**config.mk**
```make
export PLATFORM = ihp-sg13g2
export DESIGN_NAME = ecg_sample_fetch
export DESIGN_NICKNAME = d
export VERILOG_FILES = /design/src/rtl/ecg_fetch_pkg.sv /design/src/rtl/sync_fifo.sv /design/src/rtl/ecg_sample_fetch.sv
export SDC_FILE = /design/constraint.sdc
export NUM_CORES = 1
export LEC_CHECK = 0
export BUFFER_PORTS_ARGS = -buffer_cell sg13g2_buf_2
export CORE_UTILIZATION = 53
export DETAILED_ROUTE_END_ITERATION = 12
export PLACE_DENSITY = 0.78
export SETUP_SLACK_MARGIN = 0.1
export SYNTH_ARGS = -nofsm -noshare
export SYNTH_HDL_FRONTEND = slang
export SYNTH_SLANG_ARGS = --single-unit
```
**constraint.sdc**
```tcl
create_clock -name clk -period 1.4 [get_ports clk]
set_input_delay 0.14 -clock clk [delete_from_list [all_inputs] [get_ports clk]]
set_output_delay 0.14 -clock clk [all_outputs]
set_load 0.005 [all_outputs]
```
**src/rtl/ecg_fetch_pkg.sv**
```systemverilog
// ecg_fetch_pkg
//   Shared types and constants for the ECG sample requester.
//   - fetch_state_e : request FSM states
//   - sample_t      : sample word at the default data width
//   - DEF_CLK_DIV   : 100 MHz / 360 Hz sample period in clock cycles
//   - cnt_width()   : counter width able to hold 0..n-1 (at least one bit)
package ecg_fetch_pkg;

    localparam int unsigned DEF_CLK_DIV    = 277778;
    localparam int unsigned DEF_DATA_WIDTH = 11;

    typedef enum logic [1:0] {
        IDLE = 2'd0,
        REQ  = 2'd1,
        WAIT = 2'd2
    } fetch_state_e;

    typedef logic [DEF_DATA_WIDTH-1:0] sample_t;

    function automatic int unsigned cnt_width(input int unsigned n);
        return (n > 1) ? $clog2(n) : 1;
    endfunction

endpackage

```
**src/rtl/sync_fifo.sv**
```systemverilog
// sync_fifo
//   Single-clock first-word-fall-through FIFO with an occupancy output.
//   Ports:
//     clk, nrst         clock, asynchronous active-low reset
//     i_push, i_data    write strobe and data (ignored when full)
//     o_data, o_valid   head of queue and not-empty flag
//     i_ready           consumer accepts head this cycle
//     o_level           number of entries held
module sync_fifo
    import ecg_fetch_pkg::*;
#(
    parameter int unsigned DATA_WIDTH = 11,
    parameter int unsigned FIFO_DEPTH = 8,
    parameter int unsigned LVL_W      = $clog2(FIFO_DEPTH + 1)
) (
    input  logic                  clk,
    input  logic                  nrst,
    input  logic                  i_push,
    input  logic [DATA_WIDTH-1:0] i_data,
    output logic [DATA_WIDTH-1:0] o_data,
    output logic                  o_valid,
    input  logic                  i_ready,
    output logic [LVL_W-1:0]      o_level
);

    localparam int unsigned      PTR_W    = cnt_width(FIFO_DEPTH);
    localparam logic [LVL_W-1:0] LVL_FULL = LVL_W'(FIFO_DEPTH);

    logic [DATA_WIDTH-1:0] r_mem [FIFO_DEPTH];
    logic [PTR_W-1:0]      r_wr_ptr;
    logic [PTR_W-1:0]      r_rd_ptr;
    logic [LVL_W-1:0]      r_level;

    logic w_do_push;
    logic w_do_pop;

    assign o_valid   = (r_level != '0);
    assign w_do_push = i_push && (r_level != LVL_FULL);
    assign w_do_pop  = o_valid && i_ready;

    // Head is forced to zero while empty so the output is defined from reset.
    assign o_data  = o_valid ? r_mem[r_rd_ptr] : '0;
    assign o_level = r_level;

    always_ff @(posedge clk) begin
        if (w_do_push) begin
            r_mem[r_wr_ptr] <= i_data;
        end
    end

    // Depth is a power of two, so the pointers wrap by plain overflow.
    always_ff @(posedge clk or negedge nrst) begin
        if (!nrst) begin
            r_wr_ptr <= '0;
            r_rd_ptr <= '0;
            r_level  <= '0;
        end else begin
            if (w_do_push) begin
                r_wr_ptr <= r_wr_ptr + PTR_W'(1);
            end
            if (w_do_pop) begin
                r_rd_ptr <= r_rd_ptr + PTR_W'(1);
            end
            if (w_do_push && !w_do_pop) begin
                r_level <= r_level + LVL_W'(1);
            end else if (!w_do_push && w_do_pop) begin
                r_level <= r_level - LVL_W'(1);
            end
        end
    end

endmodule

```
**src/rtl/ecg_sample_fetch.sv**
```systemverilog
// ecg_sample_fetch
//   Paces single-sample requests to an ECG source at the record rate, captures
//   the returned sample, checks the source's running sample index and buffers
//   the samples for a valid/ready consumer.
//   Ports:
//     clk, nrst                 clock, asynchronous active-low reset
//     enable                    run the rate divider; low holds it at zero
//     signal_req                one-cycle request pulse to the source
//     signal_valid, signal_in   source response strobe and sample
//     src_counter               source's delivered-sample count incl. current one
//     m_data, m_valid, m_ready  buffered sample stream (first-word fall-through)
//     fifo_level                buffered entries
//     fetched_count             samples captured since reset (wraps)
//     overflow                  sticky: a tick found the buffer full
//     timeout_err               sticky: source did not answer in time
//     seq_err                   sticky: source index disagreed with our count
module ecg_sample_fetch
    import ecg_fetch_pkg::*;
#(
    parameter int unsigned CLK_DIV    = DEF_CLK_DIV,
    parameter int unsigned TIMEOUT    = 4,
    parameter int unsigned DATA_WIDTH = 11,
    parameter int unsigned CTR_WIDTH  = 24,
    parameter int unsigned FIFO_DEPTH = 8,
    parameter int unsigned LVL_W      = $clog2(FIFO_DEPTH + 1)
) (
    input  logic                  clk,
    input  logic                  nrst,
    input  logic                  enable,
    output logic                  signal_req,
    input  logic                  signal_valid,
    input  logic [DATA_WIDTH-1:0] signal_in,
    input  logic [CTR_WIDTH-1:0]  src_counter,
    output logic [DATA_WIDTH-1:0] m_data,
    output logic                  m_valid,
    input  logic                  m_ready,
    output logic [LVL_W-1:0]      fifo_level,
    output logic [CTR_WIDTH-1:0]  fetched_count,
    output logic                  overflow,
    output logic                  timeout_err,
    output logic                  seq_err
);

    localparam int unsigned       DIV_W     = cnt_width(CLK_DIV);
    localparam int unsigned       WAIT_W    = cnt_width(TIMEOUT);
    localparam logic [DIV_W-1:0]  DIV_LAST  = DIV_W'(CLK_DIV - 1);
    localparam logic [WAIT_W-1:0] WAIT_LAST = WAIT_W'(TIMEOUT - 1);
    localparam logic [LVL_W-1:0]  LVL_FULL  = LVL_W'(FIFO_DEPTH);

    fetch_state_e r_state;
    fetch_state_e w_state_next;

    logic [DIV_W-1:0]     r_div_cnt;
    logic [WAIT_W-1:0]    r_wait_cnt;
    logic [WAIT_W-1:0]    w_wait_cnt_next;
    logic [CTR_WIDTH-1:0] r_fetched_count;
    logic                 r_overflow;
    logic                 r_timeout_err;
    logic                 r_seq_err;

    logic                 w_tick;
    logic                 w_fifo_full;
    logic                 w_capture;
    logic                 w_set_overflow;
    logic                 w_set_timeout;
    logic [CTR_WIDTH-1:0] w_expected_ctr;
    logic [LVL_W-1:0]     w_fifo_level;

    // ---------------------------------------------------------------- divider
    // Free-running while enabled, so ticks stay periodic regardless of FSM state.
    assign w_tick = enable && (r_div_cnt == DIV_LAST);

    always_ff @(posedge clk or negedge nrst) begin
        if (!nrst) begin
            r_div_cnt <= '0;
        end else if (!enable || w_tick) begin
            r_div_cnt <= '0;
        end else begin
            r_div_cnt <= r_div_cnt + DIV_W'(1);
        end
    end

    // -------------------------------------------------------------------- FSM
    assign w_fifo_full = (w_fifo_level == LVL_FULL);

    always_ff @(posedge clk or negedge nrst) begin
        if (!nrst) begin
            r_state    <= IDLE;
            r_wait_cnt <= '0;
        end else begin
            r_state    <= w_state_next;
            r_wait_cnt <= w_wait_cnt_next;
        end
    end

    always_comb begin
        w_state_next    = r_state;
        w_wait_cnt_next = r_wait_cnt;
        w_capture       = 1'b0;
        w_set_overflow  = 1'b0;
        w_set_timeout   = 1'b0;
        unique case (r_state)
            IDLE: begin
                // Space is reserved at tick time; only one request is ever outstanding.
                if (w_tick) begin
                    if (w_fifo_full) begin
                        w_set_overflow = 1'b1;
                    end else begin
                        w_state_next = REQ;
                    end
                end
            end
            REQ: begin
                w_state_next    = WAIT;
                w_wait_cnt_next = '0;
            end
            WAIT: begin
                if (signal_valid) begin
                    w_capture    = 1'b1;
                    w_state_next = IDLE;
                end else if (r_wait_cnt == WAIT_LAST) begin
                    w_set_timeout = 1'b1;
                    w_state_next  = IDLE;
                end else begin
                    w_wait_cnt_next = r_wait_cnt + WAIT_W'(1);
                end
            end
            default: begin
                w_state_next = IDLE;
            end
        endcase
    end

    // Decoded straight from the state register, so the pulse is glitch-free.
    assign signal_req = (r_state == REQ);

    // ------------------------------------------------------- capture checks
    // The source counts the sample it is delivering, so it should be one ahead.
    assign w_expected_ctr = r_fetched_count + CTR_WIDTH'(1);

    always_ff @(posedge clk or negedge nrst) begin
        if (!nrst) begin
            r_fetched_count <= '0;
            r_overflow      <= 1'b0;
            r_timeout_err   <= 1'b0;
            r_seq_err       <= 1'b0;
        end else begin
            if (w_set_overflow) begin
                r_overflow <= 1'b1;
            end
            if (w_set_timeout) begin
                r_timeout_err <= 1'b1;
            end
            if (w_capture) begin
                r_fetched_count <= w_expected_ctr;
                if (src_counter != w_expected_ctr) begin
                    r_seq_err <= 1'b1;
                end
            end
        end
    end

    assign fetched_count = r_fetched_count;
    assign overflow      = r_overflow;
    assign timeout_err   = r_timeout_err;
    assign seq_err       = r_seq_err;

    // ----------------------------------------------------------------- buffer
    sync_fifo #(
        .DATA_WIDTH (DATA_WIDTH),
        .FIFO_DEPTH (FIFO_DEPTH),
        .LVL_W      (LVL_W)
    ) u_fifo (
        .clk     (clk),
        .nrst    (nrst),
        .i_push  (w_capture),
        .i_data  (signal_in),
        .o_data  (m_data),
        .o_valid (m_valid),
        .i_ready (m_ready),
        .o_level (w_fifo_level)
    );

    assign fifo_level = w_fifo_level;

endmodule

```
==> results of run 1 <==
==> synth_stat cells (7+ instances only) <==
library cell / n
xor2_1: 25
o21ai_1: 12
nor2b_1: 12
buf_2: 13
xnor2_1: 48
nand3b_1: 7
buf_1: 39
inv_1: 10
mux4_1: 22
a21oi_1: 25
nor2_1: 34
dfrbpq_1: 148
nor3_1: 10
mux2_1: 95
and2_1: 15
nand3_1: 18
and4_1: 8
nand4_1: 13
nand2b_1: 21
nand2_1: 50
==> per-layer routing <==
| layer | vias up | track usage, % | routed length [um] |
|---|---|---|---|
| Metal1 | 2922 | - | - |
| Metal2 | 2579 | 22.98 | 14880 |
| Metal3 | 108 | 13.34 | 10750 |
| Metal4 | 0 | 0.01149 | 598 |
| Metal5 | - | 0 | 0 |
==> timing repair <==
item,in CTS,in global routing
endpoints found under the setup margin,104,113
pin swaps,15,23
gates resized for setup,37,58
endpoints found under the hold margin,6,2
hold buffers,1,1
cloned,0,0
setup buffers,24,22
==> critical path, cell delays in order (launching register included) <==
cell	delay, ps
dfrbpq_2	210
buf_4	110
buf_16	80
mux4_1	240
nand2b_1	50
a21oi_1	70
buf_2	80
==> where the power goes <==
| group | internal, mW | switching, mW |
|---|---|---|
| registers | 5.86 | 0.0688 |
| logic | 1.18 | 0.701 |
| clock network | 3.41 | 1.51 |
| total | 10.4 | 2.28 |
==> layout make-up <==
class	instances	area, um2	share of cell area, %
multi-input cells	442	6107	34.30
flip-flops and latches	148	7272	40.85
clock buffers	49	1504	8.449
tie cells	88	638.7	3.587
clock inverters	12	65.32	0.3669
repair buffers	205	2159	12.13
inverters	10	56.25	0.3159
==> cell usage in the layout, fill, tap and decap left out, types with 13 or more instances in the layout <==
master,n
nand4_1,13
nand2b_1,21
xor2_1,25
xnor2_1,48
mux4_1,22
nor2_1,33
a21oi_1,16
nand3_1,18
buf_1,70
buf_2,105
buf_16,20
buf_8,48
mux2_1,95
dfrbpq_1,136
nand2_1,38
inv_1,21
tiehi,88
==> flip-flops by register name, summed over array words and instances, names as in the netlist <==
signal,flops
u_fifo.o_level,4
overflow,1
u_fifo.r_rd_ptr,3
timeout_err,1
u_fifo.r_mem,88
r_state,2
u_fifo.r_wr_ptr,3
r_div_cnt,19
seq_err,1
r_wait_cnt,2
fetched_count,24
==> worst max path at each step <==
stage	start	to	cells after the start
finish	u_fifo.r_rd_ptr[0]	m_data[6]	6
global route	r_state[1]	u_fifo.o_level[1]	13
CTS	u_fifo.r_rd_ptr[0]	m_data[8]	6
detailed placement	r_div_cnt[1]	r_div_cnt[18]	7
global placement	fetched_count[1]	seq_err	7
floorplan	fetched_count[1]	seq_err	10
==> kinds of logic (layout without fill, tap and decap cells) <==
group           after synthesis  in the layout
compound gates               44             44
xor+xnor                     73             73
buf+inv                      70            276
flops                       148            148
mux                         117            117
other cells                   1             88
simple gates                208            208
==> per-stage QoR <==
| step | setup slack (ps) | area [um2] | utilization (%) | instances | power, mW |
|---|---|---|---|---|---|
| floorplan | 39.93 | 14520 | - | 748 | 7.160 |
| global placement | 38.38 | 15380 | 60.26 | 845 | 7.510 |
| detailed placement | -25.58 | 15380 | 60.26 | 845 | 7.537 |
| CTS | 35.51 | 17310 | 67.83 | 931 | 12.61 |
| global route | -17.10 | 17800 | 69.74 | 954 | 13.08 |
| finish | 45.41 | 17800 | 69.74 | 954 | 12.72 |
==> results.json, run 1 <==
{
  "clockBufferDepth": 3,
  "avgSynthCellArea_um2": 20.91,
  "rr_worst_depth": 12,
  "hold_start": "signal_in[9]",
  "cts_root_buf": "buf_8",
  "vias": 5609,
  "dr.pass1.iters": 4,
  "initial_utilization_pct": 54.15,
  "numCtsBuffers": 49,
  "wire_per_inst_um": 27.50,
  "ys_warn_count": 1,
  "synthCells": 661,
  "drive_gt1_share_pct": 25.05,
  "antenna_found_initial": 0,
  "core_um2": 25530,
  "post-route-min-period_ps": 1355,
  "vias_per_cell": 5.879,
  "die_w_um": 196.5,
  "hp-class": "primary input to register",
  "fin_crit_sh_pct": 96.76,
  "status": "complete, but fails checks",
  "crit_path_start_kind": "register",
  "cts.sinks": 148,
  "die_area_um2": 38610,
  "r2r-end": "fetched_count[2]",
  "synth_top_area_cell": "dfrbpq_1",
  "netlist.area_leader.share_pct": 52.45,
  "cts_tree": "built",
  "rsz0062_at_grt": "yes",
  "finish.net_count": 984,
  "fp.dieH_um": 196.5,
  "hold_viol_final": 0,
  "synth.distinct_cells": 33,
  "dp_hpwl_um": 18070,
  "whs_endpoint": "u_fifo.r_mem[4][9]",
  "area_delta_synth_final_pct": 28.78,
  "clkTransAtPathRegs_ps": 30,
  "synth_area_leaders": "dfrbpq_1, mux2_1, mux4_1",
  "cap_viol_max_count": 0,
  "clock_skew_ps": 7.598,
  "yosysSeqAreaShare_pct": 52.45,
  "synthFlopType": "dfrbpq_1",
  "cp-end-kind": "output port",
  "worstMarginPinSlew_ps": 260.6,
  "worstReg2RegStart": "r_state[1]",
  "synth_xor_area_share_pct": 7.665,
  "io_pins": 84,
  "postRouteAntennaNets": 0,
  "grt_max_degree": 17,
  "place.port_buffers": 83,
  "grt_pass1_vias": 5779,
  "route.detailed.drc": 0,
  "powerDensity_nw_per_um2": 714.7,
  "synth_compound_area_share_pct": 3.031,
  "final_max_slew_viol_count": 0,
  "overflow": 0,
  "rrSetupSlack_ps": 60,
  "grt_pass1_wl_um": 39780,
  "n_tap_cell": 0,
  "p_leak_nw": 635.9,
  "setup_viol": 0,
  "drt_iter0_markers": 342,
  "netlist_area_um2": 13820,
  "drv_fanout": 1,
  "fill_cells": 1055,
  "worstPathMaxFanout": 8,
  "clock.fmax_mhz": 738.2,
  "gp_congestion": 0.5215,
  "setup_tns_ps": 0,
  "cp.arrival_ps": 1210,
  "relSlewSlack_pct": 89.61,
  "vdd_drop_max_uv": 37600,
  "synth_mux_area_share_pct": 18.53,
  "hold_path_depth": 2,
  "violations": "max-fanout violations",
  "synth-seq-cells": 148,
  "timing.hold.ws_ps": 29.00,
  "wirelength_um": 26230,
  "yosys.area_share.simple_pct": 13.87,
  "critical_path_class": "register to output port",
  "insertion_delay_ps": 370,
  "htree_levels": 5,
  "antenna_cells": 0,
  "grt_usage_pct": 8.818,
  "synth_comb_area_leader": "multiplexers",
  "required_ps": 1260,
  "rows": 42
}
Power figures use the tool's default switching activity.
==> run 2: changes to the inputs <==
--- a/config.mk
+++ b/config.mk
@@ -6,9 +6,9 @@
 export NUM_CORES = 1
 export LEC_CHECK = 0
 export BUFFER_PORTS_ARGS = -buffer_cell sg13g2_buf_2
-export CORE_UTILIZATION = 53
+export CORE_UTILIZATION = 59
 export DETAILED_ROUTE_END_ITERATION = 12
-export PLACE_DENSITY = 0.78
+export PLACE_DENSITY = 0.82
 export SETUP_SLACK_MARGIN = 0.1
 export SYNTH_ARGS = -nofsm -noshare
 export SYNTH_HDL_FRONTEND = slang
==> constraint.sdc (replaced) <==
create_clock -name clk -period 1.51 [get_ports clk]
set_input_delay 0.151 -clock clk [delete_from_list [all_inputs] [get_ports clk]]
set_output_delay 0.151 -clock clk [all_outputs]
set_load 0.005 [all_outputs]
==> run 2 against run 1 <==
  * The flow still finishes with violations (max-fanout violations)
  * Sequential cell count is the same
  * Hold slack worse by 6.7 ps
  * Sequential share of layout area is 1.6 points higher
  * Routed wire length shrank 5.2%
  * Clock-buffer cell count unchanged
  * Clock skew increased by 0.72 ps
  * Combinational power decreased by 15%
  * Cell area is 3.6% lower
  * Final cell count fell by 3.4%
  * Critical path depth rose by 1
  * Critical path type is now register to register
  * Largest power group unchanged
==> results.json, run 2 (same netlist as run 1, synthesis figures left out) <==
{
  "cts_root_buf": "buf_8",
  "post-route-min-period_ps": 1376,
  "n_tap_cell": 0,
  "fin_crit_sh_pct": 91.14,
  "grt_usage_pct": 9.352,
  "critical_path_class": "register to register",
  "clkTransAtPathRegs_ps": 30,
  "area_delta_synth_final_pct": 24.08,
  "crit_start": "fetched_count[14]",
  "final_cell_mix": "dfrbpq_1, buf_2, mux2_1",
  "core_um2": 23080,
  "cts.sinks": 148,
  "relSlewSlack_pct": 88.68,
  "timing.hold.ws_ps": 22.28,
  "htree_levels": 5,
  "worstMarginPinSlew_ps": 283.9,
  "worstPathMaxFanout": 6,
  "cts_tree": "built",
  "initial_utilization_pct": 59.90,
  "fin_total_pwr_mw": 11.65,
  "fp.dieH_um": 188.1,
  "rows": 40,
  "grt_max_degree": 17,
  "crit_chain": "and4_2 -> and3_2 -> and2_2 -> mux2_1 -> nand4_1 -> nor4_2 -> a22oi_1",
  "setup_viol": 0,
  "route.detailed.drc": 0,
  "vdd_drop_max_uv": 10140,
  "required_ps": 1750,
  "hold_buffers": 0,
  "violations": "max-fanout violations",
  "antenna_cells": 0,
  "clockBufferDepth": 3,
  "grt_pass1_vias": 5855,
  "vias": 5474,
  "status": "complete, but fails checks",
  "dr.pass1.iters": 4,
  "rsz0062_at_grt": "yes",
  "worstReg2RegStart": "fetched_count[14]",
  "numCtsBuffers": 49,
  "cp-end-kind": "register",
  "insertion_delay_ps": 370,
  "cp.arrival_ps": 1620,
  "antenna_found_initial": 0,
  "multi_input_area_um2": 6027,
  "wire_per_inst_um": 26.98,
  "grt_pass1_wl_um": 39010,
  "place.port_buffers": 83,
  "die_w_um": 188.1,
  "cap_viol_max_count": 0,
  "wirelength_um": 24880,
  "drive_gt1_share_pct": 21.48,
  "io_pins": 84,
  "setup_tns_ps": 0,
  "largest_reg_flops": 88,
  "final_max_slew_viol_count": 0,
  "vias_per_cell": 5.937,
  "postRouteAntennaNets": 0,
  "register_area_um2": 7274,
  "overflow": 0,
  "p_leak_nw": 508.1,
  "drt_iter0_markers": 275,
  "placed_cells": 842,
  "hold_start": "enable",
  "clock_skew_ps": 8.316,
  "final_common_cell": "dfrbpq_1",
  "die_area_um2": 35370,
  "crit_path_start_kind": "register",
  "finish.net_count": 952,
  "hold_viol_final": 0,
  "dp_hpwl_um": 18150,
  "hp-class": "primary input to register",
  "fill_cells": 910,
  "cp_slowest_cell": "and4_2",
  "gp_congestion": 0.5435,
  "largest-register": "u_fifo.r_mem",
  "drv_fanout": 1,
  "slowest_delay_ps": 210,
  "clock.fmax_mhz": 726.6,
  "powerDensity_nw_per_um2": 678.9,
  "layoutNonFillerInstCount": 922
}
[run 2: changes by cell type in the layout (fill, tap and decap cells not counted), sizes merged]
cell,before,now
buf,252,222
dlygate4sd3,2,0
[run 2: final cells by class]
cell class              instances  share of cell area (%)
flip-flops and latches        148                   42.41
multi-input cells             442                   35.14
repair buffers                173                   9.266
clock buffers                  49                   8.769
tie cells                      88                   3.723
clock inverters                12                  0.3808
inverters                      10                  0.3173
[run 2: critical path, delay by kind of cell, from the launching register on]
| family | cells | cell delay [ps] |
|---|---|---|
| AO/OA/AOI/OAI | 1 | 70 |
| flip-flops | 1 | 180 |
| multiplexers | 1 | 130 |
| AND/OR/NAND/NOR | 5 | 870 |
[run 2: final timing paths]
path                                      to  slack [ps]  cells after the start
setup / recovery                     seq_err         130                      7
hold / removal                 r_div_cnt[14]          20                      3
setup reg to reg                     seq_err         130                      7
hold reg to reg                 r_div_cnt[0]         280                      1
max in group asynchronous   fetched_count[5]         990                      3
min in group asynchronous  fetched_count[14]          60                      1
[run 2: metal layers]
layer   vias to the layer above  routed length (um)  share of wire (%)  global-route usage [%]
Metal5                        -                   0                  0                       0
Metal1                     2851                   -                  -                       -
Metal4                        0                 391                1.6                  0.1005
Metal2                     2546               13930                 56                   24.28
Metal3                       77               10560                 42                   14.18
[run 2: stage by stage]
step                      instance area (um2)  worst slack (ps)  util (%)
after floorplan                         14460             118.8         -
after global placement                  15250             128.3     66.07
after detailed placement                15250             70.21     66.07
after CTS                               16960             99.66     73.49
after global routing                    17150           -0.5904     74.32
final                                   17150             133.7     74.32
[run 2: where the power goes]
group	total (mW)	internal, mW	switching [mW]
Clock	4.55	3.16	1.38
Sequential	5.52	5.43	0.0820
Combinational	1.59	0.997	0.588
[run 2: timing repair]
action | 4_1_cts | 5_1_grt
setup buffers | 10 | 9
pin swaps | 6 | 11
resized for setup | 18 | 36
endpoints found under the hold margin | 0 | 0
cloned | 0 | 0
setup endpoints to repair | 17 | 84
==> run 3: changes to the inputs <==
--- a/config.mk
+++ b/config.mk
@@ -8,8 +8,10 @@
 export BUFFER_PORTS_ARGS = -buffer_cell sg13g2_buf_2
 export CORE_UTILIZATION = 59
 export DETAILED_ROUTE_END_ITERATION = 12
-export PLACE_DENSITY = 0.82
+export MAX_ROUTING_LAYER = Metal4
+export PLACE_DENSITY = 0.92
 export SETUP_SLACK_MARGIN = 0.1
+export SLEW_MARGIN = 20
 export SYNTH_ARGS = -nofsm -noshare
 export SYNTH_HDL_FRONTEND = slang
 export SYNTH_SLANG_ARGS = --single-unit
==> run 3 against run 2 <==
  * The flow still finishes with violations (max-fanout violations)
  * Core utilization grew 0.86 points
  * Maximum frequency shrank 4.9%
  * Combinational power grew 11%
  * Critical path depth grew 2
  * Sequential share of layout area shrank 0.50 points
  * Register-to-register slack lost 70 ps
  * Clock-buffer cell count is the same
  * Clock skew grew 9.5 ps
  * Sequential power is essentially flat
  * Die area is the same
  * Critical path type unchanged
==> results.json, run 3 (same netlist as run 1, synthesis figures left out) <==
{
  "grt_pass1_vias": 5859,
  "setup_tns_ps": 0,
  "vdd_drop_max_uv": 15720,
  "power_frac_comb_pct": 15.0,
  "crit_chain": "nand3_1 -> nor4_2 -> buf_2 -> buf_1 -> and2_1 -> nand3b_1 -> a22oi_1 -> and4_1 -> a22oi_1",
  "antenna_found_initial": 0,
  "final_common_cell": "dfrbpq_1",
  "area_delta_synth_final_pct": 25.53,
  "setup_slack_ps": 62.75,
  "worstMarginPinSlew_ps": 278.1,
  "finalInstanceArea_um2": 17350,
  "n_tap_cell": 0,
  "clock_skew_ps": 17.81,
  "cp-end-kind": "register",
  "relSlewSlack_pct": 88.91,
  "wirelength_um": 28120,
  "io_pins": 84,
  "cts_tree": "built",
  "pre_cts_slack_ps": 60.08,
  "grt_usage_pct": 14.35,
  "metal4_usage_pct": 0.4901,
  "grt_pass1_wl_um": 42030,
  "clock.fmax_mhz": 691.0,
  "cp_top_family": "simple AND/OR/NAND/NOR gates",
  "dr.pass1.iters": 4,
  "use_metal3_pct": 14.54,
  "largest_reg_flops": 88,
  "switching_power_mw": 2.160,
  "wire_per_inst_um": 30.36,
  "cp.arrival_ps": 1690,
  "postRouteAntennaNets": 0,
  "final_max_slew_viol_count": 0,
  "vias_per_cell": 6.258,
  "initial_utilization_pct": 59.90,
  "die_w_um": 188.1,
  "crit_top_cell": "a22oi_1",
  "drv_fanout": 1,
  "route.detailed.drc": 0,
  "place_area_um2": 15230,
  "clockBufferDepth": 3,
  "worstPathMaxFanout": 7,
  "powerDensity_nw_per_um2": 683.3,
  "internal-power_mw": 9.697,
  "antenna_cells": 0,
  "status": "complete, but fails checks",
  "required_ps": 1760,
  "cts.sinks": 148,
  "cap_viol_max_count": 0,
  "clkTransAtPathRegs_ps": 30,
  "largest-register": "u_fifo.r_mem",
  "die_area_um2": 35370,
  "numCtsBuffers": 49,
  "insertion_delay_ps": 380,
  "top_usage_layer": "Metal2",
  "vias": 5795,
  "cts_root_buf": "buf_8",
  "fin_crit_sh_pct": 95.84,
  "drive_gt1_share_pct": 22.14,
  "crit_start": "fetched_count[1]",
  "swShare_pct": 18.22,
  "fp.dieH_um": 188.1,
  "cp_num_buf_inv": 2,
  "grt_util_metal2_pct": 27.96,
  "gp_congestion": 0.6879,
  "grt_max_degree": 17,
  "htree_levels": 5,
  "hold_viol_final": 0,
  "seqPwrFrac_pct": 46.5,
  "violations": "max-fanout violations",
  "finish.net_count": 956,
  "drt_iter0_markers": 296,
  "overflow": 0,
  "worstReg2RegStart": "fetched_count[1]",
  "post-route-min-period_ps": 1447,
  "dp_hpwl_um": 17940,
  "critical_path_class": "register to register",
  "fin_total_pwr_mw": 11.86,
  "slowest_delay_ps": 240,
  "rows": 40,
  "cp_slowest_cell": "nor4_2",
  "hp-class": "primary input to async pin",
  "p_clk_share_pct": 38.5,
  "p_leak_nw": 517.6,
  "place.port_buffers": 83,
  "core_um2": 23080,
  "setup_viol": 0,
  "rsz0062_at_grt": "yes",
  "final_cell_mix": "dfrbpq_1, buf_2, mux2_1",
  "crit_path_start_kind": "register"
}
-- run 3: layout make-up --
type	instances	area, um2
multi-input combinational	442	6049
clock inverter	12	65.32
tie	88	638.7
fill	799	5726
inverter	10	54.43
clock buffer	49	1504
timing repair buffer	177	1769
sequential	148	7272
-- run 3: power groups by stage --
stage | Sequential (mW) | Clock, mW | Combinational, mW
after floorplan | 5.49 | 0 | 1.15
after global placement | 5.55 | 0 | 1.41
after detailed placement | 5.55 | 0 | 1.44
after CTS | 5.50 | 4.58 | 1.65
after global routing | 5.53 | 4.78 | 1.85
final | 5.52 | 4.57 | 1.77
-- run 3: final timing paths --
kind | end | cells past startpoint | slack, ps
worst max-delay path | seq_err | 9 | 60
worst max register to register | seq_err | 9 | 60
worst min-delay path | fetched_count[11] | 1 | 40
worst min register to register | overflow | 1 | 290
min in group clk | timeout_err | 3 | 50
max in group asynchronous | fetched_count[21] | 3 | 990
-- run 3: layer usage --
metal   wire length [um]  part of all wire (%)  vias up
Metal1                 -                     -     2871
Metal5                 0                     0        -
Metal4              1191                   4.2        0
Metal3             10910                    39      196
Metal2             16020                    57     2728
-- run 3: what timing repair did --
item / in CTS / in global routing
setup buffers: 9 / 13
setup endpoints to repair: 39 / 107
hold buffers: 0 / 5
pin swaps: 4 / 14
resized for setup: 22 / 41
endpoints found under the hold margin: 0 / 9
-- run 3: worst register-to-register path: cells and delay by family (launching register included) --
family                 cells  stage delay, ps
buffers and inverters      2             230
AO/OA/AOI/OAI              2             150
AND/OR/NAND/NOR            5             720
flip-flops                 1             210
-- run 3: stage by stage --
stage | std cells | hold slack, ps | utilization [%]
finish | 926 | 40.01 | 75.19
global route | 926 | 8.614 | 75.19
CTS | 908 | 14.72 | 73.64
detailed placement | 838 | 277.4 | 66.00
global placement | 838 | 271.3 | 66.00
floorplan | 748 | 248.0 | -
